[config.mk]
export PLATFORM = ihp-sg13g2
export DESIGN_NAME = adv_timer_cmd_sched
export DESIGN_NICKNAME = d
export VERILOG_FILES = /design/src/rtl/adv_timer_cmd_sched.sv
export SDC_FILE = /design/constraint.sdc
export NUM_CORES = 1
export LEC_CHECK = 0
export BUFFER_PORTS_ARGS = -buffer_cell sg13g2_buf_2
export CAP_MARGIN = 10
export CORE_ASPECT_RATIO = 2
export CORE_MARGIN = 24
export CORE_UTILIZATION = 59
export DETAILED_ROUTE_END_ITERATION = 10
export HOLD_SLACK_MARGIN = 0.15
export PLACE_DENSITY_LB_ADDON = 0.1
export SLEW_MARGIN = 10
export SYNTH_ARGS = -nofsm -noshare
export SYNTH_HDL_FRONTEND = slang
export SYNTH_SLANG_ARGS = --single-unit
[constraint.sdc]
create_clock -name HCLK -period 1.6 [get_ports HCLK]
set_input_delay 0 -clock HCLK [delete_from_list [all_inputs] [get_ports HCLK]]
set_output_delay 0 -clock HCLK [all_outputs]
set_load 0.02 [all_outputs]
[src/rtl/adv_timer_cmd_sched.sv]
// Command scheduler for the adv_timer instances. Commands are queued with
// a timer mask, an operation and a delay. Each command waits out its delay
// and then drives a one-cycle cfg_* pulse to every selected timer, all in
// the same cycle.
module adv_timer_cmd_sched #(
  parameter int N_TIMERS = 4,
  parameter int DEPTH    = 4,
  parameter int DLY_W    = 16
) (
  input  logic                       HCLK,
  input  logic                       HRESETn,
  input  logic                       cmd_valid_i,
  output logic                       cmd_ready_o,
  input  logic [N_TIMERS-1:0]        cmd_mask_i,
  input  logic [2:0]                 cmd_op_i,
  input  logic [DLY_W-1:0]           cmd_delay_i,
  input  logic                       flush_i,
  output logic [N_TIMERS-1:0]        cfg_start_o,
  output logic [N_TIMERS-1:0]        cfg_stop_o,
  output logic [N_TIMERS-1:0]        cfg_rst_o,
  output logic [N_TIMERS-1:0]        cfg_update_o,
  output logic [N_TIMERS-1:0]        cfg_arm_o,
  output logic                       busy_o,
  output logic [$clog2(DEPTH+1)-1:0] level_o,
  output logic                       done_o,
  output logic                       err_o
);

  localparam int LVL_W = $clog2(DEPTH + 1);
  localparam int PTR_W = (DEPTH > 1) ? $clog2(DEPTH) : 1;

  localparam logic [2:0] OP_START  = 3'd0;
  localparam logic [2:0] OP_STOP   = 3'd1;
  localparam logic [2:0] OP_RST    = 3'd2;
  localparam logic [2:0] OP_UPDATE = 3'd3;
  localparam logic [2:0] OP_ARM    = 3'd4;

  typedef enum logic [1:0] {
    S_IDLE,
    S_WAIT,
    S_ISSUE
  } state_e;

  typedef struct packed {
    logic [N_TIMERS-1:0] mask;
    logic [2:0]          op;
    logic [DLY_W-1:0]    delay;
  } cmd_t;

  // Queue storage and bookkeeping
  cmd_t                fifo_mem_q [DEPTH];
  logic [PTR_W-1:0]    wr_ptr_q, wr_ptr_d;
  logic [PTR_W-1:0]    rd_ptr_q, rd_ptr_d;
  logic [LVL_W-1:0]    level_q, level_d;

  // Scheduler state and the command currently being timed
  state_e              state_q, state_d;
  logic [N_TIMERS-1:0] wk_mask_q, wk_mask_d;
  logic [2:0]          wk_op_q, wk_op_d;
  logic [DLY_W-1:0]    cnt_q, cnt_d;
  logic                err_q, err_d;

  logic                full;
  logic                accept;
  logic                op_legal;
  logic                push;
  logic                pop;
  cmd_t                cmd_in;
  cmd_t                head;

  assign full     = (level_q == LVL_W'(DEPTH));
  assign accept   = cmd_valid_i && !full;
  assign op_legal = (cmd_op_i <= OP_ARM);
  // A flush swallows a same-edge accept entirely, including its error flag.
  assign push     = accept && op_legal && !flush_i;
  assign cmd_in   = '{mask: cmd_mask_i, op: cmd_op_i, delay: cmd_delay_i};
  assign head     = fifo_mem_q[rd_ptr_q];

  // Next-state logic: scheduler FSM, pop request and working-register loads
  always_comb begin
    // NOTE: every signal written here gets a default first so no latch is inferred.
    state_d   = state_q;
    wk_mask_d = wk_mask_q;
    wk_op_d   = wk_op_q;
    cnt_d     = cnt_q;
    pop       = 1'b0;
    if (flush_i) begin
      // A WAIT in progress is dropped; an ISSUE cycle has already shown its pulses.
      state_d = S_IDLE;
    end else begin
      unique case (state_q)
        S_IDLE: begin
          if (level_q != '0) begin
            pop       = 1'b1;
            wk_mask_d = head.mask;
            wk_op_d   = head.op;
            cnt_d     = head.delay;
            state_d   = S_WAIT;
          end
        end
        S_WAIT: begin
          if (cnt_q == '0) state_d = S_ISSUE;
          else             cnt_d   = cnt_q - 1'b1;
        end
        S_ISSUE: state_d = S_IDLE;
        default: state_d = S_IDLE;
      endcase
    end
  end

  // Queue pointer and occupancy update; a flush empties the queue outright
  always_comb begin
    wr_ptr_d = wr_ptr_q;
    rd_ptr_d = rd_ptr_q;
    level_d  = level_q;
    err_d    = accept && !op_legal && !flush_i;
    if (flush_i) begin
      wr_ptr_d = '0;
      rd_ptr_d = '0;
      level_d  = '0;
    end else begin
      if (push) wr_ptr_d = (wr_ptr_q == PTR_W'(DEPTH - 1)) ? '0 : wr_ptr_q + 1'b1;
      if (pop)  rd_ptr_d = (rd_ptr_q == PTR_W'(DEPTH - 1)) ? '0 : rd_ptr_q + 1'b1;
      if (push && !pop)      level_d = level_q + 1'b1;
      else if (pop && !push) level_d = level_q - 1'b1;
    end
  end

  // Control and status registers
  always_ff @(posedge HCLK or negedge HRESETn) begin
    if (!HRESETn) begin
      state_q   <= S_IDLE;
      wk_mask_q <= '0;
      wk_op_q   <= OP_START;
      cnt_q     <= '0;
      wr_ptr_q  <= '0;
      rd_ptr_q  <= '0;
      level_q   <= '0;
      err_q     <= 1'b0;
    end else begin
      // NOTE: sequential state uses non-blocking assignment so every flop samples pre-edge values.
      state_q   <= state_d;
      wk_mask_q <= wk_mask_d;
      wk_op_q   <= wk_op_d;
      cnt_q     <= cnt_d;
      wr_ptr_q  <= wr_ptr_d;
      rd_ptr_q  <= rd_ptr_d;
      level_q   <= level_d;
      err_q     <= err_d;
    end
  end

  // Queue payload storage, written on push only
  always_ff @(posedge HCLK) begin
    // NOTE: payload storage is not reset; entries are only read after being written, as tracked by level_q.
    if (push) fifo_mem_q[wr_ptr_q] <= cmd_in;
  end

  // Pulse decode: only the vector matching the working op carries the mask
  always_comb begin
    cfg_start_o  = '0;
    cfg_stop_o   = '0;
    cfg_rst_o    = '0;
    cfg_update_o = '0;
    cfg_arm_o    = '0;
    if (state_q == S_ISSUE) begin
      unique case (wk_op_q)
        OP_START:  cfg_start_o  = wk_mask_q;
        OP_STOP:   cfg_stop_o   = wk_mask_q;
        OP_RST:    cfg_rst_o    = wk_mask_q;
        OP_UPDATE: cfg_update_o = wk_mask_q;
        OP_ARM:    cfg_arm_o    = wk_mask_q;
        default:   ;
      endcase
    end
  end

  assign cmd_ready_o = !full;
  assign level_o     = level_q;
  assign busy_o      = (state_q != S_IDLE) || (level_q != '0);
  assign done_o      = (state_q == S_ISSUE);
  assign err_o       = err_q;

endmodule
=== After elaboration in Yosys (flattened, before gate mapping) ===
Memories as Yosys holds them, arrays and structs flattened.
Index checks and enable logic that the tools add are counted.

* Register bits after elaboration: 33
* Memory bits (writable): 92
* Bits of input ports: 27
* Output and inout port bits: 27
* Logic and storage cells: 85
* Memories: 1

{| class="wikitable"
|+ Memories
! memory !! words !! bits a word !! read ports !! clocked after Yosys merged registers in !! wr ports !! line !! source
|-
| fifo_mem_q || 4 || 23 || 1 || 0 || 1 || 51 || <nowiki>cmd_t fifo_mem_q [DEPTH];</nowiki>
|}

* Add/subtract/negate cells: 5
* $lt $le $gt $ge: 1
* Eq/ne operators: 13
* Multiplexer cells: 31
* Bitwise operators: 1
* Reductions and logical operators: 25

{| class="wikitable"
|+ Operator list
! operator !! number
|-
| 4-bit two-way mux || 10
|-
| 16-bit two-way mux || 2
|-
| 16-bit one-hot mux with 2 select lines || 1
|-
| 2-bit two-way mux || 9
|-
| 16-bit zero test || 1
|-
| 16-bit by 1-bit subtractor with 16-bit output, second input constant || 1
|-
| 3-bit two-way mux || 3
|-
| 2-bit nonzero test || 4
|-
| 1-bit logical AND || 7
|-
| 2-bit equality test, second input constant || 3
|-
| 3-bit by 2-bit equality test with 1-bit output, second input constant || 2
|-
| 3-bit equality test, second input constant || 2
|-
| 3-bit inequality test, second input constant || 2
|-
| 3-bit nonzero test || 2
|-
| 1-bit zero test || 5
|-
| 1-bit two-way mux || 5
|-
| 2-bit by 1-bit adder with 2-bit output, second input constant || 2
|-
| 2-bit inequality test, second input constant || 2
|-
| 2-bit one-hot mux with 2 select lines || 1
|-
| 4-bit AND reduction || 1
|-
| 3-bit by 1-bit adder with 3-bit output, second input constant || 1
|-
| 3-bit by 1-bit equality test with 1-bit output, second input constant || 1
|-
| 3-bit <= comparator, second input constant || 1
|-
| 3-bit zero test || 1
|-
| other kinds (7) || 7
|}

=== Longest topological paths before layout ===
Gate-level depths: netlist of run 1.

* Word-level depth: 10
* Depth in mapped cells: 8
* Depth with buffers taken out: 5

=== Least setup slack after synthesis of run 1 ===
No wires, ideal clock.

* Kind: reg-to-reg
* From: register level_q[0] (netlist: level_o[0])
* To: memory fifo_mem_q[0][10] (netlist bit)
* Library setup time: 0.122 ns
* Arrival: 1.179 ns
* Data required time: 1.478 ns
* Path slack: 0.299 ns
* Cell stages (with the launch flop): 9
* Buffers on the path: 3
* Period minus slack after synthesis: 1.301 ns
* Cells stage by stage: dfrbpq_1 buf_4 nor2_1 a21o_1 nor3_1 and2_1 buf_2 buf_2 mux2_1

* Cells in the longest elaborated chain, start to end: 7

{| class="wikitable"
|+ RTL lines
! what !! line !! source
|-
| start: declaration || 54 || <nowiki>logic [LVL_W-1:0] level_q, level_d;</nowiki>
|-
| start signal: assignment || 148 || <nowiki>level_q <= level_d;</nowiki>
|-
| 3-bit equality test || 71 || <nowiki>assign full = (level_q == LVL_W'(DEPTH));</nowiki>
|-
| 1-bit zero test || 72 || <nowiki>assign accept = cmd_valid_i && !full;</nowiki>
|-
| 1-bit logical AND || 72 ||
|-
| 1-bit logical AND (2 in a row) || 75 || <nowiki>assign push = accept && op_legal && !flush_i;</nowiki>
|-
| 1-bit two-way mux || 156 || <nowiki>if (push) fifo_mem_q[wr_ptr_q] <= cmd_in;</nowiki>
|-
| 1-bit two-way mux (implied by the code) || 156 ||
|-
| end: declaration || 51 ||
|}

Every way passes these cells.

=== Worst setup path in the final report of run 1 ===
* From: register level_q[1] (netlist: level_o[1])
* To: register wr_ptr_q[0]

* Cells in the longest elaborated chain, start to end: 6

{| class="wikitable"
|+ RTL lines
! what !! line !! source
|-
| 3-bit equality test || 71 ||
|-
| 1-bit zero test || 72 ||
|-
| 1-bit logical AND || 72 ||
|-
| 1-bit logical AND (2 in a row) || 75 ||
|-
| 2-bit nonzero test (no line) || - ||
|-
| end signal: assignment || 146 || <nowiki>wr_ptr_q <= wr_ptr_d;</nowiki>
|-
| end: declaration || 52 || <nowiki>logic [PTR_W-1:0] wr_ptr_q, wr_ptr_d;</nowiki>
|}

Every way passes these cells.
A chain may end at the register's enable or synchronous reset.

==> results of run 1 <==
-- placed cells by master, fill, tap and decap left out, types with 2 or more instances in the layout --
cell type and instances:
o21ai_1 24, tiehi 92, nand3_1 7, or2_1 5, or4_2 3, nand2b_1 9
mux2_1 99, mux4_1 23, xnor2_1 4, buf_2 65, nor2_1 34, nor3_1 14
inv_1 13, dfrbpq_1 125, buf_16 16, nor2b_1 3, a22oi_1 7, nor4_1 4
nand3b_1 2, buf_1 33, buf_4 6, nand2_1 25, a21oi_1 13, or3_2 3
and3_1 2, a21o_1 4, a221oi_1 2, buf_8 34, nand4_1 8, dlygate4sd3_1 27
-- worst min path at each step --
stage	start	to	cells past startpoint	slack, ns
finish	flush_i	wr_ptr_q[1]$_DFFE_PN0P_	3	0.19
global route	flush_i	wr_ptr_q[1]$_DFFE_PN0P_	3	0.18
CTS	flush_i	wr_ptr_q[1]$_DFFE_PN0P_	3	0.17
detailed placement	flush_i	wr_ptr_q[1]$_DFFE_PN0P_	2	0.18
global placement	flush_i	wr_ptr_q[1]$_DFFE_PN0P_	2	0.18
floorplan	HRESETn	cnt_q[0]$_DFFE_PN0P_	0	0.1
-- area by class of cell --
cell class	count	area, um^2
fill	714	4121
sequential	125	6124
multi-input combinational	302	4367
inverter	10	54.43
tie	92	667.7
clock buffer	49	1504
clock inverter	3	16.33
timing repair buffer	132	1381
-- tightest hold or removal path: stages --
cell           delay [ns]
dlygate4sd3_1        0.34
buf_2                0.11
nor2_1               0.06
-- state kept, by name, indices dropped and copies added, names as in the netlist --
register / cells
wk_op_q: 3
rd_ptr_q: 2
cnt_q: 16
wr_ptr_q: 2
wk_mask_q: 4
fifo_mem_q: 92
err_o: 1
state_q: 2
level_o: 3
-- logic make-up (layout without fill, tap and decap cells) --
family,after synthesis,count (layout),synth area share (%)
buffers and inverters,47,194,4.852
AND/OR/NAND/NOR,124,124,10.10
other,1,92,0.06579
multiplexers,122,122,24.23
flip-flops,125,125,55.51
AO/OA/AOI/OAI,51,51,4.587
XOR/XNOR,5,5,0.6579
-- power groups by stage --
stage                     combinational, uW  sequential (uW)  clock (uW)
final                                  2420             5910        4130
after global routing                   2640             5990        4320
after CTS                              2420             5910        4160
after detailed placement               2350             5940           0
after global placement                 2280             5910           0
after floorplan                        2020             5770           0
-- routing by layer --
| layer | track usage, % | routed length (um) | vias to the layer above |
|---|---|---|---|
| Metal1 | - | - | 2237 |
| Metal2 | 24.84 | 11970 | 1973 |
| Metal3 | 10.23 | 7329 | 156 |
| Metal4 | 0.2627 | 1288 | 4 |
| Metal5 | 0 | 25 | - |
-- what timing repair did --
action	CTS	global route
hold buffers	27	0
resized for setup	0	2
endpoints found under the hold margin	110	0
setup endpoints to repair	0	10
-- stage by stage --
step / worst slack [ns] / std cells / cell area [um^2] / util [%] / hold WS [ns]
floorplan: 0.2990 / 566 / 11690 / - / 0.09701
global placement: 0.1639 / 634 / 12150 / 66.63 / 0.1801
detailed placement: 0.08040 / 634 / 12150 / 66.63 / 0.1806
CTS: 0.06558 / 713 / 14110 / 77.38 / 0.1706
global route: 0.0007894 / 713 / 14110 / 77.40 / 0.1772
finish: 0.1153 / 713 / 14110 / 77.40 / 0.1912
-- synthesized netlist by cell type (all sizes together) --
cell / number / area (um^2)
mux4: 23 / 876.4
or2: 5 / 45.36
nand3b: 2 / 25.40
nor3: 14 / 127.0
and3: 2 / 25.40
nand2b: 9 / 81.65
buf: 37 / 480.8
a21o: 4 / 50.80
nand2: 25 / 181.4
tiehi: 1 / 7.258
nor2: 34 / 246.8
o21ai: 24 / 217.7
nand4: 8 / 87.09
nor4: 5 / 65.32
a22oi: 7 / 75.94
xor2: 1 / 14.52
or4: 4 / 63.50
nand3: 7 / 63.50
inv: 10 / 54.43
xnor2: 4 / 58.06
a221oi: 2 / 29.03
and2: 2 / 18.14
mux2: 99 / 1796
a21oi: 14 / 132.5
or3: 4 / 56.25
dfrbpq: 125 / 6124
nor2b: 3 / 27.22
==> impl_metrics.yaml, run 1 <==
drt:
  vias: 4370
  via_per_inst: 6.129
  drtIter0Drc: 253
  wl_um: 20610
  dr.pass1.iters: 4
  drc: 0
  postRouteAntennaNets: 0
  wl_per_cell_um: 28.91
cts:
  cts_tree: "done"
  clk_latency_ns: 0.36
  htreeDepth: 5
  cts_buffer_depth: 3
  cts_made_buffers: 49
  clkTransAtPathRegs_ns: 0.02
  cts_setup_buffers: 0
  root_buffer: "buf_8"
  clock-sinks: 125
pwr:
  peakVddDrop_v: 0.006837
  powerDensity_nw_per_um2: 882.9
  internal_power_uw: 9778
  switching_share_pct: 21.53
  p_clk_share_pct: 33.2
  p_leak_uw: 0.3758
  seq_power_share_pct: 47.4
  pwr-share-comb_pct: 19.4
  fin_total_pwr_uw: 12460
  switching_power_uw: 2683
setup_path:
  crit_cells: 7
  slowest_delay_ns: 0.38
  r2r.worst_path.cells: 7
  cp-end-kind: "register"
  cp_top_family: "buffers and inverters"
  cp-startpoint: "level_o[1]$_DFFE_PN0P_"
  timing.critical_path.buf_inv: 3
  rrSetupSlack_ns: 0.12
  reg2reg_to: "wr_ptr_q[0]$_DFFE_PN0P_"
  startpoint_type: "register"
  critical_path_class: "reg2reg"
  critPathMaxFanout: 7
  crit_end: "wr_ptr_q[0]$_DFFE_PN0P_"
  crit_arrival_ns: 1.72
  cp_cell_sequence: "buf_1 > nor2_1 > a221oi_1 > buf_1 > xnor2_1 > nor2_1 > dlygate4sd3_1"
  r2r_start: "level_o[1]$_DFFE_PN0P_"
  crit_slowest_cell: "dlygate4sd3_1"
  required_ns: 1.84
sta:
  fin_skew_ns: 0.004527
  tightestPinTransition_ns: 0.5863
  fin_setup_tns_ns: 0
  rsz0062_at_grt: "no"
  fmax_mhz: 673.5
  hold_viol_final: 0
  slew_headroom_pct: 76.62
  final-setup-viol-count: 0
  slew_violations: 0
  drv_fanout: 1
  finalCriticalPeriod_ns: 1.485
  period_share_pct: 92.79
global_route:
  grt_overflow: 0
  antenna_found_initial: 0
  grtUsageTotal_pct: 8.357
  grt_max_degree: 17
  grt_pass1_vias: 4509
  grt_pass1_wl_um: 32770
yosys:
  netlist_area_um2: 11030
  synth-seq-area-share_pct: 55.51
  ys_warn_count: 1
  avgSynthCellArea_um2: 23.22
  yosys_register_bits: 125
  synthCells: 475
  ys_types: 34
place:
  numPortBuffers: 53
  gp_congestion: 0.5711
  hpwl_um: 15290
run_status:
  violations: "fanout limit"
  status: "finished, violations left"
die:
  core-area_um2: 18230
  fp.dieH_um: 241.4
  fp.dieW_um: 144.7
  start_util_pct: 60.50
  num_rows: 50
  n_tap_cell: 0
  ios: 54
  die_area_um2: 34930
job:
  cap_viol_max_count: 0
min_path:
  hold_path.class: "in2reg"
cells_and_area:
  diodes: 0
  drive_above_1_share_pct: 18.23
  synthToLayoutAreaGrowth_pct: 27.94
  final_nets: 739
Note: power is estimated with default switching activity, not from simulation.
==> inputs of run 2 (changes only) <==
- CORE_UTILIZATION: 59 -> 53
- clock period: 1.6 -> 1.2 ns (I/O delays scaled with it)
==> impl_metrics.yaml, run 2 (same netlist as run 1, synthesis figures left out) <==
run_status:
  status: "finished, violations left"
  violations: "fanout limit, setup timing"
die:
  fp.dieW_um: 150.0
  n_tap_cell: 0
  start_util_pct: 54.11
  ios: 54
  num_rows: 53
  core-area_um2: 20390
  die_area_um2: 37810
  fp.dieH_um: 252.0
cts:
  clk_latency_ns: 0.36
  cts_made_buffers: 49
  root_buffer: "buf_8"
  cts_buffer_depth: 3
  cts_tree: "done"
  clock-sinks: 125
  clkTransAtPathRegs_ns: 0.02
  htreeDepth: 5
drt:
  wl_metal3_um: 7501
  postRouteAntennaNets: 0
  drc: 0
  wl_metal2_um: 12390
  wl_per_cell_um: 27.37
  routed-wl-metal4_um: 738
  vias: 4448
  wl_um: 20640
  drtIter0Drc: 219
  via_per_inst: 5.899
  dr.pass1.iters: 4
setup_path:
  slowest_delay_ns: 0.25
  r2r_start: "level_o[1]$_DFFE_PN0P_"
  startpoint_type: "register"
  timing.critical_path.buf_inv: 2
  crit_slowest_cell: "a221oi_1"
  reg2reg_to: "fifo_mem_q[3][4]$_DFFE_PP_"
  required_ns: 1.44
  critical_path_class: "reg2reg"
  crit_end: "fifo_mem_q[3][4]$_DFFE_PP_"
  cp_top_family: "simple AND/OR/NAND/NOR gates"
  cp-startpoint: "level_o[1]$_DFFE_PN0P_"
  rrSetupSlack_ns: -0.04
  r2r.worst_path.cells: 6
  crit_cells: 6
  critPathMaxFanout: 8
  cp-end-kind: "register"
  crit_arrival_ns: 1.48
  cp_cell_sequence: "nor2_2 > a221oi_1 > nand4_1 > buf_2 > buf_8 > mux2_1"
cells_and_area:
  fillCellCount: 849
  mostFrequentLayoutCell: "dfrbpq_1"
  finalNonFillerCells: 754
  diodes: 0
  mostFrequentLayoutCells: "dfrbpq_1, mux2_1, tiehi, buf_2, buf_1"
  final_nets: 779
  postLayoutCellArea_um2: 14880
  largest_reg_flops: 92
  reg_top3: "fifo_mem_q x92, cnt_q x16, wk_mask_q x4"
  synthToLayoutAreaGrowth_pct: 34.85
  drive_above_1_share_pct: 21.75
  regMostFlops: "fifo_mem_q"
place:
  numPortBuffers: 53
  hpwl_um: 15260
  gp_congestion: 0.5207
  placed_cell_area_um2: 12480
  pre_cts_ws_ns: -0.03644
  placedCellCount: 652
sta:
  slew_violations: 0
  worst_slack_ns: -0.04028
  whs_ns: 0.2171
  period_share_pct: 103.4
  finalCriticalPeriod_ns: 1.240
  rsz0062_at_grt: "yes"
  fin_skew_ns: 0.009727
  hold_viol_final: 0
  fin_setup_tns_ns: -0.8616
  drv_fanout: 1
  slew_headroom_pct: 89.87
  fmax_mhz: 806.3
  final-setup-viol-count: 41
  tightestPinTransition_ns: 0.2540
min_path:
  min-delay-start: "cmd_delay_i[8]"
  hold_path.class: "in2reg"
pwr:
  powerDensity_nw_per_um2: 1137
  peakVddDrop_v: 0.01090
  p_leak_uw: 0.4763
global_route:
  antenna_found_initial: 0
  grt_overflow: 0
  grt_pass1_wl_um: 31940
  grtUsageTotal_pct: 7.522
  grt_pass1_vias: 4535
  grt_max_degree: 17
job:
  cap_viol_max_count: 0
-- run 2: cell count changes in the layout (fill, tap and decap cells not counted), moves of 2 or more --
cell / change
buf_1: +26
buf_16: +4
buf_2: -3
buf_8: +15
dfrbpq_1: -6
dfrbpq_2: +6
nand2_1: -5
nand2_2: +5
nor2_1: -2
nor2_2: +2
nor3_1: -4
nor3_2: +4
-- run 2: power breakdown --
part | internal (uW) | total [uW] | switching (uW)
clock | 3960 | 5530 | 1570
sequential | 7330 | 7850 | 520
combinational | 1990 | 3540 | 1560
total | 13300 | 16900 | 3650
-- run 2: worst min-delay path, cell delays in order --
cell and delay (ns):
dlygate4sd3_1 0.34, buf_2 0.09, mux2_1 0.09
-- run 2: cell type report --
class	count	area [um^2]	share of cell area, %
sequential	125	6134	41.24
multi-input combinational	302	4436	29.82
clock inverter	3	16.33	0.1098
tie	92	667.7	4.488
inverter	10	54.43	0.3659
timing repair buffer	172	2056	13.82
clock buffer	50	1511	10.16
-- run 2: metal layers --
layer | vias to the layer above | global-route usage (%) | part of all wire, %
Metal1 | 2313 | - | -
Metal2 | 2020 | 21.20 | 60
Metal3 | 113 | 9.790 | 36
Metal4 | 2 | 0.1996 | 3.6
Metal5 | - | 0 | 0.0097
-- run 2: what timing repair did --
| item | CTS | global route |
|---|---|---|
| pin swaps | 3 | 11 |
| resized for setup | 6 | 29 |
| endpoints found under the hold margin | 117 | 0 |
| hold buffers | 27 | 0 |
| endpoints found under the setup margin | 59 | 114 |
| setup buffers | 4 | 20 |
| gates cloned | 0 | 0 |
-- run 2: how the worst min path moves through the flow --
stage	to	depth (start not counted)
after floorplan	cnt_q[0]$_DFFE_PN0P_	0
after global placement	fifo_mem_q[0][5]$_DFFE_PP_	2
after detailed placement	fifo_mem_q[3][0]$_DFFE_PP_	2
after CTS	fifo_mem_q[0][20]$_DFFE_PP_	3
after global routing	fifo_mem_q[0][20]$_DFFE_PP_	3
final	fifo_mem_q[0][8]$_DFFE_PP_	3
-- run 2: stage by stage --
stage / power [uW] / util [%]
4_1_cts: 16870 / 71.23
5_1_grt: 17590 / 72.97
6_report: 16920 / 72.97
3_3_place_gp: 11140 / 61.24
2_1_floorplan: 10430 / -
3_5_place_dp: 11260 / 61.24
==> inputs of run 3 (changes only) <==
- clock period: 1.2 -> 1.1 ns (I/O delays scaled with it)
==> impl_metrics.yaml, run 3 (same netlist as run 1, synthesis figures left out) <==
run_status:
  status: "finished, violations left"
  violations: "fanout limit, setup timing"
job:
  cap_viol_max_count: 0
setup_path:
  critical_path_class: "reg2reg"
  cp_top_family: "simple AND/OR/NAND/NOR gates"
  cp-end-kind: "register"
  rrSetupSlack_ns: -0.11
  startpoint_type: "register"
  r2r.worst_path.cells: 8
  r2r_start: "level_o[0]$_DFFE_PN0P_"
  slowest_delay_ns: 0.23
  cp_cell_sequence: "buf_1 > nor4_2 > buf_1 > or3_2 > buf_8 > nor4_2 > a221oi_1 > inv_1"
  crit_slowest_cell: "nor4_2"
  required_ns: 1.34
  timing.critical_path.buf_inv: 4
  crit_arrival_ns: 1.45
  critPathMaxFanout: 3
  reg2reg_to: "cnt_q[8]$_DFFE_PN0P_"
cells_and_area:
  drive_above_1_share_pct: 27.74
  synthToLayoutAreaGrowth_pct: 41.53
  mostFrequentLayoutCells: "dfrbpq_1, mux2_1, tiehi, buf_8, buf_1"
  diodes: 0
  reg_top3: "fifo_mem_q x92, cnt_q x16, wk_mask_q x4"
  final-seq-area_um2: 6134
  multiInputGateArea_um2: 4589
  largest_reg_flops: 92
  finalNonFillerCells: 775
  fillCellCount: 766
  mostFrequentLayoutCell: "dfrbpq_1"
  final_nets: 800
  regMostFlops: "fifo_mem_q"
die:
  ios: 54
  core-area_um2: 20390
  die_area_um2: 37810
  num_rows: 53
  start_util_pct: 54.11
  fp.dieH_um: 252.0
  fp.dieW_um: 150.0
  n_tap_cell: 0
min_path:
  min_path_cells: 5
  hold_end: "wr_ptr_q[0]$_DFFE_PN0P_"
  min-delay-start: "cmd_op_i[2]"
  hold_path.class: "in2reg"
pwr:
  powerDensity_nw_per_um2: 1221
  p_leak_uw: 0.4552
  fin_total_pwr_uw: 19060
  peakVddDrop_v: 0.01215
sta:
  slew_violations: 0
  fin_setup_tns_ns: -6.809
  fmax_mhz: 825.0
  whs_ns: 0.1019
  worst_slack_ns: -0.1122
  drv_fanout: 1
  slew_headroom_pct: 88.92
  hold_viol_final: 0
  rsz0062_at_grt: "yes"
  fin_skew_ns: 0.007811
  final-setup-viol-count: 110
  finalCriticalPeriod_ns: 1.212
  tightestPinTransition_ns: 0.2779
  period_share_pct: 110.2
global_route:
  grt_most_used_layer: "Metal2"
  grt_overflow: 0
  antenna_found_initial: 0
  grt_max_degree: 17
  metal2_usage_pct: 22.17
  grt_util_metal3_pct: 10.24
  metal4_usage_pct: 0.2700
  grtUsageTotal_pct: 7.877
  grt_pass1_wl_um: 33330
  grt_pass1_vias: 4782
place:
  gp_congestion: 0.5309
  placedCellCount: 672
  hpwl_um: 15720
  numPortBuffers: 53
drt:
  drtIter0Drc: 224
  vias: 4583
  postRouteAntennaNets: 0
  dr.pass1.iters: 4
  drc: 0
  wl_um: 21860
  wl_per_cell_um: 28.20
  via_per_inst: 5.914
cts:
  cts_tree: "done"
  clkTransAtPathRegs_ns: 0.02
  cts_made_buffers: 49
  clock-sinks: 125
  clk_latency_ns: 0.36
  cts_buffer_depth: 3
  htreeDepth: 5
  root_buffer: "buf_8"
## run 3: repair_timing
action / 4_1_cts / 5_1_grt
pin swaps: 19 / 20
hold buffers: 26 / 2
gates resized for setup: 28 / 48
hold endpoints to repair: 117 / 8
setup buffers: 11 / 12
endpoints found under the setup margin: 89 / 124
## run 3: worst register-to-register path, delay by kind of cell, from the launching register on
| kind | cells | stage delay [ns] |
|---|---|---|
| compound gates | 1 | 0.16 |
| buf+inv | 4 | 0.35 |
| flops | 1 | 0.19 |
| simple gates | 3 | 0.39 |
## run 3: where the power goes
| part | internal (uW) | switching (uW) |
|---|---|---|
| registers | 7990 | 557 |
| clock network | 4320 | 1680 |
| logic | 2540 | 1970 |
| total | 14900 | 4210 |
## run 3: layout make-up
type	count	share of cell area, %
clock inverters	3	0.1046
repair buffers	193	16.91
inverters	10	0.3486
clock buffers	50	9.680
tie cells	92	4.277
multi-input cells	302	29.39
flip-flops and latches	125	39.29
## run 3: routing by layer
metal / up-vias / wire, um
Metal4: 0 / 734
Metal1: 2358 / -
Metal5: - / 0
Metal3: 106 / 7823
Metal2: 2119 / 13300
## run 3: worst max-delay path by stage
stage          depth (start not counted)  slack (ns)                   start                     endpoint
6_report                               8       -0.11  level_o[0]$_DFFE_PN0P_         cnt_q[8]$_DFFE_PN0P_
5_1_grt                                8       -0.17  level_o[0]$_DFFE_PN0P_         cnt_q[7]$_DFFE_PN0P_
4_1_cts                                7       -0.06  level_o[1]$_DFFE_PN0P_  fifo_mem_q[3][10]$_DFFE_PP_
3_5_place_dp                           6       -0.09    cnt_q[2]$_DFFE_PN0P_        cnt_q[11]$_DFFE_PN0P_
3_3_place_gp                           6       -0.05    cnt_q[2]$_DFFE_PN0P_        cnt_q[11]$_DFFE_PN0P_
2_1_floorplan                          7       -0.09    cnt_q[7]$_DFFE_PN0P_         cnt_q[7]$_DFFE_PN0P_
## run 3: through the flow
step	setup WS [ns]	instance area [um^2]	utilization, %
CTS	-0.06437	15120	74.19
global placement	-0.05299	12910	63.33
finish	-0.1122	15610	76.58
detailed placement	-0.09227	12910	63.33
floorplan	-0.08576	11900	-
global route	-0.1728	15610	76.58
